==> config.mk <==
export PLATFORM = ihp-sg13g2
export DESIGN_NAME = sim_run_controller
export DESIGN_NICKNAME = d
export VERILOG_FILES = /design/src/rtl/sim_ctrl_pkg.sv /design/src/rtl/reset_sync.sv /design/src/rtl/sim_run_controller.sv
export SDC_FILE = /design/constraint.sdc
export NUM_CORES = 1
export LEC_CHECK = 0
export ABC_AREA = 1
export BUFFER_PORTS_ARGS = -buffer_cell sg13g2_buf_2
export CORE_MARGIN = 20
export CORE_UTILIZATION = 59
export CTS_CLUSTER_DIAMETER = 30
export DETAILED_ROUTE_END_ITERATION = 8
export HOLD_SLACK_MARGIN = 0.08
export PLACE_DENSITY = 0.83
export SETUP_SLACK_MARGIN = 0.05
export SKIP_LAST_GASP = 1
export SLEW_MARGIN = 40
export SYNTH_ARGS = -nofsm -noshare
export SYNTH_HDL_FRONTEND = slang
export SYNTH_SLANG_ARGS = --single-unit
==> constraint.sdc <==
create_clock -name clk -period 2.9 [get_ports clk]
set_clock_uncertainty 0.1 [all_clocks]
set_input_delay 0.29 -clock clk [delete_from_list [all_inputs] [get_ports clk]]
set_output_delay 0.29 -clock clk [all_outputs]
set_load 0.02 [all_outputs]
==> src/rtl/sim_ctrl_pkg.sv <==
// Shared definitions for the simulation run controller: FSM state encoding.
package sim_ctrl_pkg;

  localparam int ST_W = 3;

  typedef enum logic [ST_W-1:0] {
    ST_RESET   = 3'd0,
    ST_HOLD    = 3'd1,
    ST_RELEASE = 3'd2,
    ST_RUN     = 3'd3,
    ST_DONE    = 3'd4,
    ST_TIMEOUT = 3'd5
  } state_t;

endpackage

==> src/rtl/reset_sync.sv <==
// Two-flop reset synchroniser: asserts asynchronously, releases on the 2nd clock edge.
module reset_sync (
  input  logic clk,
  input  logic reset,
  output logic rst_s
);

  logic meta;

  always_ff @(posedge clk or posedge reset) begin
    if (reset) begin
      meta  <= 1'b1;
      rst_s <= 1'b1;
    end else begin
      meta  <= 1'b0;
      rst_s <= meta;
    end
  end

endmodule

==> src/rtl/sim_run_controller.sv <==
// Run controller for the CPU top level: staggered core resets, run-cycle counter,
// progress watchdog and a sticky DONE / TIMEOUT verdict.
//
// state      | meaning
// -----------+-----------------------------------------------------------
// ST_RESET   | internal reset active, all channels held in reset
// ST_HOLD    | reset released internally, waiting for channel 0 release
// ST_RELEASE | channels being released one by one
// ST_RUN     | all channels released, counting cycles, watchdog armed
// ST_DONE    | core halted, terminal until reset
// ST_TIMEOUT | watchdog expired, terminal until reset
module sim_run_controller
  import sim_ctrl_pkg::*;
#(
  parameter int NUM_CHANNELS   = 2,
  parameter int RESET_HOLD     = 2,
  parameter int STAGGER        = 1,
  parameter int TIMEOUT_CYCLES = 500,
  parameter int CNT_W          = 32
) (
  input  logic                    clk,
  input  logic                    reset,
  input  logic                    halt_i,
  input  logic                    kick_i,
  output logic [NUM_CHANNELS-1:0] core_reset,
  output logic [ST_W-1:0]         state_o,
  output logic [CNT_W-1:0]        cycle_count,
  output logic                    done,
  output logic                    timeout
);

  localparam int LAST_REL = RESET_HOLD + (NUM_CHANNELS - 1) * STAGGER;
  localparam int PH_W     = $clog2(LAST_REL + 2);

  localparam logic [PH_W-1:0]  PH_CH0  = PH_W'(RESET_HOLD);
  localparam logic [PH_W-1:0]  PH_LAST = PH_W'(LAST_REL);
  localparam logic [CNT_W-1:0] WD_LAST = CNT_W'(TIMEOUT_CYCLES - 1);

  if (NUM_CHANNELS < 1 || NUM_CHANNELS > 8) begin : g_bad_channels
    $error("sim_run_controller: NUM_CHANNELS must be 1..8");
  end
  if (RESET_HOLD < 1) begin : g_bad_hold
    $error("sim_run_controller: RESET_HOLD must be >= 1");
  end
  if (STAGGER < 0) begin : g_bad_stagger
    $error("sim_run_controller: STAGGER must be >= 0");
  end
  if (TIMEOUT_CYCLES < 1) begin : g_bad_timeout
    $error("sim_run_controller: TIMEOUT_CYCLES must be >= 1");
  end
  if (CNT_W < 1) begin : g_bad_cnt_w
    $error("sim_run_controller: CNT_W must be >= 1");
  end

  logic                    rst_s;
  state_t                  state_q, state_d;
  logic [PH_W-1:0]         phase_q, phase_d, phase_inc;
  logic [NUM_CHANNELS-1:0] rel_mask, core_reset_d;
  logic [CNT_W-1:0]        cnt_d, wd_q, wd_d;
  logic                    done_d, timeout_d;

  reset_sync u_reset_sync (
    .clk   (clk),
    .reset (reset),
    .rst_s (rst_s)
  );

  // phase_inc is the edge count since t0 that the upcoming edge will reach
  assign phase_inc = phase_q + PH_W'(1);

  for (genvar i = 0; i < NUM_CHANNELS; i++) begin : g_rel
    assign rel_mask[i] = (phase_inc >= PH_W'(RESET_HOLD + i * STAGGER));
  end

  always_comb begin
    state_d      = state_q;
    phase_d      = phase_q;
    core_reset_d = core_reset;
    cnt_d        = cycle_count;
    wd_d         = wd_q;
    done_d       = done;
    timeout_d    = timeout;
    case (state_q)
      ST_RESET: begin
        core_reset_d = '1;
        phase_d      = '0;
        cnt_d        = '0;
        wd_d         = '0;
        done_d       = 1'b0;
        timeout_d    = 1'b0;
        if (!rst_s) state_d = ST_HOLD;
      end
      ST_HOLD, ST_RELEASE: begin
        phase_d      = phase_inc;
        core_reset_d = ~rel_mask;
        if (phase_inc >= PH_LAST)     state_d = ST_RUN;
        else if (phase_inc >= PH_CH0) state_d = ST_RELEASE;
      end
      ST_RUN: begin
        if (cycle_count != '1) cnt_d = cycle_count + CNT_W'(1);
        // halt takes precedence over a watchdog expiry on the same edge
        if (halt_i) begin
          state_d = ST_DONE;
          done_d  = 1'b1;
        end else if (wd_q == WD_LAST && !kick_i) begin
          state_d   = ST_TIMEOUT;
          timeout_d = 1'b1;
        end else if (kick_i) begin
          wd_d = '0;
        end else begin
          wd_d = wd_q + CNT_W'(1);
        end
      end
      ST_DONE, ST_TIMEOUT: begin
      end
      default: state_d = ST_RESET;
    endcase
  end

  always_ff @(posedge clk or posedge reset) begin
    if (reset) begin
      state_q     <= ST_RESET;
      phase_q     <= '0;
      core_reset  <= '1;
      cycle_count <= '0;
      wd_q        <= '0;
      done        <= 1'b0;
      timeout     <= 1'b0;
    end else begin
      state_q     <= state_d;
      phase_q     <= phase_d;
      core_reset  <= core_reset_d;
      cycle_count <= cnt_d;
      wd_q        <= wd_d;
      done        <= done_d;
      timeout     <= timeout_d;
    end
  end

  assign state_o = state_q;

endmodule

* Word-level counts from Yosys, hierarchy flattened
Cells that the tools add are included.
** Operators by class
- Add/sub/neg operators :: 3
- Order comparisons :: 2
- Eq/ne operators :: 15
- Mux-type cells :: 19
- Bitwise gates (word level) :: 2
- Reduce and logical (&&, ||, !) cells :: 12
** Operator list (number)
- 2-to-1 mux 32 bit :: 4
- case mux 32 bit (2 select lines) :: 2
- adder 32 x 1 -> 32 bit, second input constant :: 2
- equality test 32 x 9 -> 1 bit, second input constant :: 1
- != test 32 bit, second input constant :: 1
- 2-to-1 mux 3 bit :: 5
- != test 2 bit, second input constant :: 6
- case mux 3 bit (4 select lines) :: 1
- equality test 3 x 2 -> 1 bit, second input constant :: 2
- equality test 3 bit, second input constant :: 2
- >= comparator 3 x 2 -> 1 bit, second input constant :: 2
- != test 3 bit, second input constant :: 2
- case mux 3 bit (2 select lines) :: 1
- AND reduction 3 bit :: 2
- case mux 1 bit (2 select lines) :: 2
- case mux 2 bit (2 select lines) :: 1
- AND reduction 2 bit :: 2
- AND reduction 4 bit :: 1
- nonzero test 2 bit :: 2
- OR reduction 2 bit :: 2
- adder 3 x 1 -> 3 bit, second input constant :: 1
- equality test 3 x 1 -> 1 bit, second input constant :: 1
- logical NOT 3 bit :: 1
- 2-to-1 mux 1 bit :: 3
- other kinds (4) :: 4
** Storage, ports and cells
- Register bits after elaboration :: 76
- Input port bits :: 4
- Output and inout bits :: 39
- Logic and storage cells :: 62

* Logic depth before layout (Yosys ltp)
Gate-level depths: netlist of run 1.
- Depth in word-level cells :: 5
- Mapped depth :: 24
- Depth with buffers taken out :: 24

* Cells and area by module
Synthesis of run 1 repeated with hierarchy kept, for this count alone.
** Second synthesis, totals
- Cell total of the unflattened synthesis :: 500
- Area, all modules :: 7174.1 sq um
** Modules (own cells, without submodules)
- sim_run_controller :: times used 1, cells an instance 495, area each 7054.4 sq um, sequential area each 3625.2 sq um
- reset_sync :: times used 1, cells an instance 5, area each 119.8 sq um, sequential area each 98.0 sq um

* Least setup slack after synthesis of run 1
No wires, ideal clock.
- Kind :: reg-to-reg
- From :: reg cycle_count[1]
- To :: reg cycle_count[1]
- Arrival :: 2385 ps
- Path slack :: 297 ps
- Stages on the path, launching flop included :: 18
- Buffers on the path :: 1
- Clock period less this slack :: 2603 ps
- Path through :: dfrbpq_1 nand2_2 nor3_2 nand4_1 nor3_2 nand4_1 nor3_2 nand4_1 nor3_2 nand4_1 nor3_2 nand4_1 nor3_2 nand3_1 nand2_2 buf_8 nand3_1 nand2_1
** On the way
- Longest elaborated chain between the ends :: 3
- Elaborated cells on any way between the ends :: 6
- Classes of those cells :: 1 x add/sub; 2 x eq/ne; 2 x mux; 1 x reduce/logical
** RTL lines
- from (decl) :: line sim_run_controller.sv:27 : output logic [CNT_W-1:0] cycle_count,
- from (signal assigned) :: line sim_run_controller.sv:133 : cycle_count <= cnt_d;
- adder 32 x 1 -> 32 bit or != test 32 bit (tied branches) :: line sim_run_controller.sv:100 : if (cycle_count != '1) cnt_d = cycle_count + CNT_W'(1);
- 2-to-1 mux 32 bit or != test 2 bit (tied branches)
- case mux 32 bit (2 select lines) or AND reduction 2 bit (tied branches)
Several ways; a longest one is shown, not always the timed one. The select of a mux whose other input is x is not followed.
A chain may end at the register's enable or synchronous reset.

* Final worst setup path of run 1
- From :: reg cycle_count[0]
- To :: reg cycle_count[0]
Same word-level chain as after synthesis.

==> insert_results.sql, run 1 <==
INSERT INTO impl_metrics (metric_group, metric, value, unit) VALUES
('floorplan', 'start_util', '61.67', '%'),
('floorplan', 'horiz_die_dim', '150.3', 'µm'),
('power', 'p_per_area', '348.2', 'nW/µm²'),
('critical_path', 'max_stage_delay', '0.25', 'ns'),
('detailed_routing', 'drt_iter0_drc', '220', ''),
('flow_run', 'maxCapViolations', '0', ''),
('global_routing', 'grt-ovfl-total', '0', ''),
('timing', 'final.period_utilization', '94.91', '%'),
('outcome', 'violations', 'max-fanout violations', ''),
('global_routing', 'use_metal2', '20.53', '%'),
('synthesis', 'ys_ff_latch', '76', ''),
('floorplan', 'fp.coreArea', '11630', 'µm²'),
('worst_hold_path', 'cells_on_worst_hold_path', '0', ''),
('clock_network', 'cts_root_buf', 'sg13g2_buf_4', ''),
('detailed_routing', 'routed-via-count', '3569', ''),
('finish', 'syn2layout_area_growth', '14.54', '%'),
('timing', 'worstMarginPinSlew', '0.3204', 'ns'),
('detailed_routing', 'detailroute.wirelength.metal3', '5261', 'µm'),
('critical_path', 'worst_setup_end_kind', 'flop', ''),
('detailed_routing', 'vias_per_cell', '5.998', ''),
('critical_path', 'crit_slowest_cell', 'sg13g2_nand4_1', ''),
('detailed_routing', 'routed_length_on_metal4', '552', 'µm'),
('timing', 'finalMaxSlewViolations', '0', ''),
('synthesis', 'synthesized_instance_count', '496', ''),
('critical_path', 'timing.critical_path.max_delay_family', 'simple AND/OR/NAND/NOR gates', ''),
('clock_network', 'clock-sinks', '76', ''),
('detailed_routing', 'wire_per_inst', '21.19', 'µm'),
('synthesis', 'synth-seq-area-share', '51.90', '%'),
('critical_path', 'critical_path_required', '3.01', 'ns'),
('placed_design', 'routabilityCongestion', '0.4615', ''),
('clock_network', 'cts_inserted_buffers', '17', ''),
('power', 'power.leakage', '0.2567', 'µW'),
('global_routing', 'grt_first_pass_wirelength', '20370', 'µm'),
('global_routing', 'antenna_violations_before_repair', '0', ''),
('synthesis', 'syn-mean-instance-area', '14.46', 'µm²'),
('timing', 'setup_violations', '0', ''),
('critical_path', 'r2r_start', 'cycle_count[0]$_DFFE_PP0P_', ''),
('timing', 'fmax', '0.3633', 'GHz'),
('timing', 'timing_hold_violations_final', '0', ''),
('global_routing', 'grt_max_degree', '17', ''),
('power', 'irDropWorstVdd', '0.005196', 'V'),
('finish', 'antenna_cells', '0', ''),
('global_routing', 'globalRoutemetal4Util', '0', '%'),
('critical_path', 'worst_setup_path_start_kind', 'flop', ''),
('floorplan', 'tapCellCount', '0', ''),
('worst_hold_path', 'startpoint_of_the_tightest_hold_check_path', 'u_reset_sync.meta$_DFF_PP1_', ''),
('worst_hold_path', 'holdCritPathClass', 'reg -> reg', ''),
('critical_path', 'regToRegSetupSlack', '0.15', 'ns'),
('critical_path', 'most_used_cell_cp', 'sg13g2_nor3_2', ''),
('finish', 'share_of_cells_above_drive_strength_1', '13.28', '%'),
('synthesis', 'synthDominantAreaCellType', 'sg13g2_dfrbpq_1', ''),
('synthesis', 'netlist_area', '7174', 'µm²'),
('synthesis', 'synth.lib_cells_used.distinct', '26', ''),
('synthesis', 'syn_nets', '500', ''),
('placed_design', 'detailed_place_hpwl', '9527', 'µm'),
('floorplan', 'die_area', '22580', 'µm²'),
('critical_path', 'arrival', '2.86', 'ns'),
('synthesis', 'synthTopCellsByArea', 'sg13g2_dfrbpq_1 52%, sg13g2_nand2_1 8.0%, sg13g2_nand3_1 6.8%', ''),
('clock_network', 'cts_buffer_depth', '2', ''),
('critical_path', 'crit_buf_inv', '3', ''),
('outcome', 'run_status', 'finished, violations left', ''),
('placed_design', 'detailed_place.area', '7637', 'µm²'),
('timing', 'fanout_violations', '1', ''),
('placed_design', 'numPortBuffers', '42', ''),
('clock_network', 'clk-insertion-delay-late', '0.33', 'ns'),
('detailed_routing', 'drc_errors', '0', ''),
('clock_network', 'ctsHtreeMaxLevel', '4', ''),
('floorplan', 'die_h', '150.3', 'µm'),
('timing', 'max_slew_margin', '87.22', '%'),
('synthesis', 'dominantRegCellSynth', 'sg13g2_dfrbpq_1', ''),
('floorplan', 'num_rows', '28', '');
-- report_power, final --
| part | internal (µW) | switching, µW |
|---|---|---|
| registers | 1550 | 45.5 |
| clock network | 419 | 266 |
| logic | 179 | 402 |
| total | 2150 | 713 |
-- synthesized netlist by cell type (3+ instances only) --
master,instances
sg13g2_nand2b_1,14
sg13g2_o21ai_1,12
sg13g2_nor2_1,59
sg13g2_nor4_1,9
sg13g2_xnor2_1,3
sg13g2_nor2b_1,6
sg13g2_nor3_2,7
sg13g2_inv_1,82
sg13g2_a21oi_1,19
sg13g2_nor3_1,33
sg13g2_nand2_1,79
sg13g2_nand4_1,16
sg13g2_dfrbpq_1,76
sg13g2_nand2_2,3
sg13g2_buf_1,7
sg13g2_buf_8,3
sg13g2_buf_4,3
sg13g2_nand3_1,54
-- layer usage --
layer / share of wire [%] / vias up
Metal1: - / 1870
Metal2: 54 / 1590
Metal3: 42 / 109
Metal4: 4.4 / 0
Metal5: 0 / -
-- layout by cell type (no fill, tap or decap), types with 3 or more instances in the layout --
cell type and count:
sg13g2_inv_1 85, sg13g2_nand2_1 79, sg13g2_dfrbpq_1 76, sg13g2_nor2_1 59
sg13g2_nand3_1 54, sg13g2_buf_2 44, sg13g2_buf_1 42, sg13g2_nor3_1 31
sg13g2_a21oi_1 19, sg13g2_nand4_1 16, sg13g2_buf_8 16, sg13g2_nand2b_1 14
sg13g2_o21ai_1 12, sg13g2_nor3_2 9, sg13g2_nor4_1 9, sg13g2_nor2b_1 6
sg13g2_buf_4 5, sg13g2_nand2_2 3, sg13g2_xnor2_1 3
-- registers in the layout, summed over array words and instances (netlist names) --
| register | count |
|---|---|
| state_o | 3 |
| wd_q | 32 |
| done | 1 |
| cycle_count | 32 |
| u_reset_sync.rst_s | 1 |
| u_reset_sync.meta | 1 |
| phase_q | 3 |
| core_reset | 2 |
| timeout | 1 |
-- repair_timing --
action,in CTS,in global routing
setup endpoints to repair,26,35
hold buffers,1,0
setup buffers,1,13
resized for setup,0,11
endpoints found under the hold margin,1,0
pin swaps,0,7
-- cell type report --
type	count	area, µm²
Tie cell	1	7.258
Clock buffer	17	391.9
Timing Repair Buffer	91	778.4
Inverter	83	455.4
Sequential cell	76	3723
Fill cell	559	3417
Clock inverter	4	21.77
Multi-Input combinational cell	323	2840
-- logic make-up (layout without fill, tap and decap cells) --
| kind of cell | after synthesis | in the layout | share of synthesized area, % |
|---|---|---|---|
| buf+inv | 96 | 195 | 8.624 |
| flops | 76 | 76 | 51.90 |
| compound gates | 35 | 35 | 4.653 |
| xor+xnor | 3 | 3 | 0.6070 |
| other cells | 1 | 1 | 0.1012 |
| simple gates | 285 | 285 | 34.12 |
-- worst max-delay path by stage --
stage / from / end / slack, ns
floorplan: cycle_count[1]$_DFFE_PP0P_ / cycle_count[1]$_DFFE_PP0P_ / 0.30
global placement: cycle_count[1]$_DFFE_PP0P_ / cycle_count[12]$_DFFE_PP0P_ / 0.23
detailed placement: cycle_count[0]$_DFFE_PP0P_ / cycle_count[12]$_DFFE_PP0P_ / 0.02
CTS: cycle_count[0]$_DFFE_PP0P_ / cycle_count[12]$_DFFE_PP0P_ / 0.12
global route: cycle_count[0]$_DFFE_PP0P_ / cycle_count[0]$_DFFE_PP0P_ / -0.04
finish: cycle_count[0]$_DFFE_PP0P_ / cycle_count[0]$_DFFE_PP0P_ / 0.15
-- stage by stage --
| stage | hold WS, ns | setup TNS, ns | instances | setup slack, ns | total power (µW) |
|---|---|---|---|---|---|
| after detailed placement | 0.08724 | 0 | 559 | 0.01746 | 2164 |
| final | 0.09493 | 0 | 595 | 0.1476 | 2861 |
| after global routing | 0.09901 | -0.3716 | 595 | -0.04256 | 2994 |
| after CTS | 0.09610 | 0 | 582 | 0.1193 | 2851 |
| after floorplan | 0.08358 | 0 | 496 | 0.2966 | 2020 |
| after global placement | 0.08394 | 0 | 559 | 0.2323 | 2139 |
No activity file was read; power rests on OpenSTA's default activity.
==> inputs of run 2 (changes only) <==
--- a/config.mk
+++ b/config.mk
@@ -7,12 +7,14 @@
 export LEC_CHECK = 0
 export ABC_AREA = 1
 export BUFFER_PORTS_ARGS = -buffer_cell sg13g2_buf_2
+export CELL_PAD_IN_SITES_DETAIL_PLACEMENT = 0
+export CELL_PAD_IN_SITES_GLOBAL_PLACEMENT = 1
 export CORE_MARGIN = 20
-export CORE_UTILIZATION = 59
+export CORE_UTILIZATION = 46
 export CTS_CLUSTER_DIAMETER = 30
 export DETAILED_ROUTE_END_ITERATION = 8
 export HOLD_SLACK_MARGIN = 0.08
-export PLACE_DENSITY = 0.83
+export PLACE_DENSITY = 0.82
 export SETUP_SLACK_MARGIN = 0.05
 export SKIP_LAST_GASP = 1
 export SLEW_MARGIN = 40
==> run 2 against run 1 <==
The run still ends with max-fanout violations unresolved. Sequential share of layout area increased by 0.59 points. Clock power is 2% higher. Die area is 20% higher. Global-route usage down 1.2 points. Worst setup slack better by 0.17 ns. Flip-flop and latch count did not move. Power down 0.27%. Non-clock buffer count shrank 11. Largest cell class unchanged.
==> insert_results.sql, run 2 (synthesis results as in run 1) <==
INSERT INTO impl_metrics (metric_group, metric, value, unit) VALUES
('critical_path', 'timing.reg2reg.worst_path_depth', '18', ''),
('critical_path', 'r2r_start', 'cycle_count[1]$_DFFE_PP0P_', ''),
('clock_network', 'cts_buffer_depth', '2', ''),
('global_routing', 'grt_first_pass_wirelength', '20760', 'µm'),
('clock_network', 'cts_inserted_buffers', '17', ''),
('critical_path', 'arrival', '2.70', 'ns'),
('power', 'p_per_area', '351.8', 'nW/µm²'),
('critical_path', 'crit_slowest_cell', 'sg13g2_dfrbpq_1', ''),
('critical_path', 'worst_setup_path_start_kind', 'flop', ''),
('floorplan', 'design.portCount', '43', ''),
('finish', 'mostFrequentLayoutCell', 'sg13g2_inv_1', ''),
('finish', 'antenna_cells', '0', ''),
('critical_path', 'worst_setup_path_endpoint', 'cycle_count[16]$_DFFE_PP0P_', ''),
('clock_network', 'ctsHtreeMaxLevel', '4', ''),
('detailed_routing', 'metal2_length', '6799', 'µm'),
('power', 'irDropWorstVdd', '0.004436', 'V'),
('floorplan', 'horiz_die_dim', '164.9', 'µm'),
('floorplan', 'num_rows', '32', ''),
('timing', 'fmax', '0.3866', 'GHz'),
('floorplan', 'start_util', '47.71', '%'),
('detailed_routing', 'detailroute.wirelength.metal3', '5640', 'µm'),
('timing', 'tns', '0', 'ns'),
('global_routing', 'antenna_violations_before_repair', '0', ''),
('critical_path', 'rr_endpoint', 'cycle_count[16]$_DFFE_PP0P_', ''),
('clock_network', 'clkSlewWorstSetupHoldPaths', '0.03', 'ns'),
('timing', 'timing_hold_violations_final', '0', ''),
('timing', 'finalMaxSlewViolations', '0', ''),
('floorplan', 'tapCellCount', '0', ''),
('critical_path', 'worst_setup_end_kind', 'flop', ''),
('detailed_routing', 'routed_length_on_metal4', '267', 'µm'),
('power', 'power.leakage', '0.4669', 'µW'),
('global_routing', 'grt-ovfl-total', '0', ''),
('timing', 'rsz_0062_raised_after_global_routing', 'no', ''),
('global_routing', 'grt_use_total', '6.624', '%'),
('timing', 'max_slew_margin', '87.50', '%'),
('detailed_routing', 'vias_per_cell', '5.824', ''),
('critical_path', 'timing.critical_path.max_delay_family', 'simple AND/OR/NAND/NOR gates', ''),
('placed_design', 'routabilityCongestion', '0.4776', ''),
('finish', 'share_of_cells_above_drive_strength_1', '13.18', '%'),
('timing', 'worstMarginPinSlew', '0.3135', 'ns'),
('placed_design', 'detailed_place_hpwl', '9720', 'µm'),
('detailed_routing', 'drt_iter0_drc', '188', ''),
('detailed_routing', 'wirelength', '12710', 'µm'),
('critical_path', 'cp_max_fo', '8', ''),
('critical_path', 'regToRegSetupSlack', '0.31', 'ns'),
('placed_design', 'post-place-ws', '0.1300', 'ns'),
('detailed_routing', 'antenna_violating_nets_left', '0', ''),
('timing', 'fanout_violations', '1', ''),
('detailed_routing', 'drc_errors', '0', ''),
('global_routing', 'grt_max_degree', '17', ''),
('critical_path', 'critical_path_required', '3.01', 'ns'),
('finish', 'syn2layout_area_growth', '13.08', '%'),
('finish', 'design.final.nets', '586', ''),
('placed_design', 'numPortBuffers', '42', ''),
('clock_network', 'cts_tree', 'done', ''),
('detailed_routing', 'drt_first_pass_iters', '4', ''),
('worst_hold_path', 'holdCritPathClass', 'reg -> reg', ''),
('finish', 'largestRegisters', 'cycle_count x32, wd_q x32', ''),
('clock_network', 'clk-insertion-delay-late', '0.33', 'ns'),
('critical_path', 'critical_path_cell_count', '18', ''),
('timing', 'final.period_utilization', '89.19', '%'),
('outcome', 'violations', 'max-fanout violations', ''),
('clock_network', 'cts_root_buf', 'sg13g2_buf_4', ''),
('floorplan', 'die_h', '164.9', 'µm'),
('clock_network', 'clock-sinks', '76', ''),
('critical_path', 'path_class', 'reg -> reg', ''),
('floorplan', 'die_area', '27190', 'µm²'),
('critical_path', 'most_used_cell_cp', 'sg13g2_nor3_2', ''),
('timing', 'setup_violations', '0', ''),
('outcome', 'run_status', 'finished, violations left', ''),
('timing', 'setup_ws', '0.3136', 'ns'),
('critical_path', 'worst_setup_path_startpoint', 'cycle_count[1]$_DFFE_PP0P_', ''),
('critical_path', 'max_stage_delay', '0.21', 'ns'),
('global_routing', 'grt_pass1_vias', '3412', ''),
('timing', 'final.min_clock_period', '2.586', 'ns'),
('critical_path', 'crit_buf_inv', '2', ''),
('finish', 'layout_common_cells', '86 x sg13g2_inv_1, 79 x sg13g2_nand2_1, 76 x sg13g2_dfrbpq_1', ''),
('critical_path', 'cp_cell_sequence', 'nand2_2 > nor3_2 > nand4_1 > buf_2 > nor3_2 > nand4_1 > nor3_2 > nand4_1 > nor3_2 > nand4_1 > nor3_2 > nand4_1 > nor3_2 > nand3_1 > nand2_2 > buf_2 > nand3_1 > nand2_1', ''),
('floorplan', 'fp.coreArea', '15040', 'µm²'),
('detailed_routing', 'routed-via-count', '3401', ''),
('detailed_routing', 'wire_per_inst', '21.76', 'µm'),
('flow_run', 'maxCapViolations', '0', '');
[run 2: cell type report]
class                           count  area [µm²]
Sequential cell                    76        3723
Tie cell                            1       7.258
Multi-Input combinational cell    323        2840
Clock buffer                       17       391.9
Inverter                           83       453.6
Clock inverter                      4       21.77
Fill cell                         866        6926
Timing Repair Buffer               80       675.0
[run 2: what timing repair did]
item                       CTS  global route
gates resized for setup      0             5
hold endpoints to repair     1             0
setup endpoints to repair    0            31
setup buffers                0             5
hold buffers                 1             0
[run 2: power breakdown]
group,switching [µW],total (µW),internal (µW)
clock network,279,698,419
registers,45.1,1590,1550
logic,400,561,161
total,723,2850,2130
[run 2: metal layers]
metal | global-route usage [%] | up-vias | share of wire [%]
Metal1 | - | 1842 | -
Metal3 | 10.50 | 54 | 44
Metal2 | 16.66 | 1505 | 54
Metal4 | 0.03386 | 0 | 2.1
Metal5 | 0 | - | 0
[run 2: worst min-delay path by stage]
stage | from | end | slack (ns) | depth (start not counted)
after floorplan | u_reset_sync.meta$_DFF_PP1_ | u_reset_sync.rst_s$_DFF_PP1_ | 0.08 | 0
after global placement | u_reset_sync.meta$_DFF_PP1_ | u_reset_sync.rst_s$_DFF_PP1_ | 0.09 | 0
after detailed placement | u_reset_sync.meta$_DFF_PP1_ | u_reset_sync.rst_s$_DFF_PP1_ | 0.09 | 0
after CTS | u_reset_sync.meta$_DFF_PP1_ | u_reset_sync.rst_s$_DFF_PP1_ | 0.1 | 0
after global routing | u_reset_sync.meta$_DFF_PP1_ | u_reset_sync.rst_s$_DFF_PP1_ | 0.1 | 0
final | u_reset_sync.meta$_DFF_PP1_ | u_reset_sync.rst_s$_DFF_PP1_ | 0.1 | 0
[run 2: metrics by stage]
step                utilization, %  power, µW  instances  cell area, µm²  hold WS, ns
detailed placement           50.70       2171        557            7624      0.08981
floorplan                        -       2020        496            7174      0.08358
finish                       53.95       2854        584            8112      0.09894
CTS                          53.56       2874        579            8054      0.09719
global placement             50.70       2160        557            7624      0.08518
global route                 53.95       2995        584            8112      0.09919
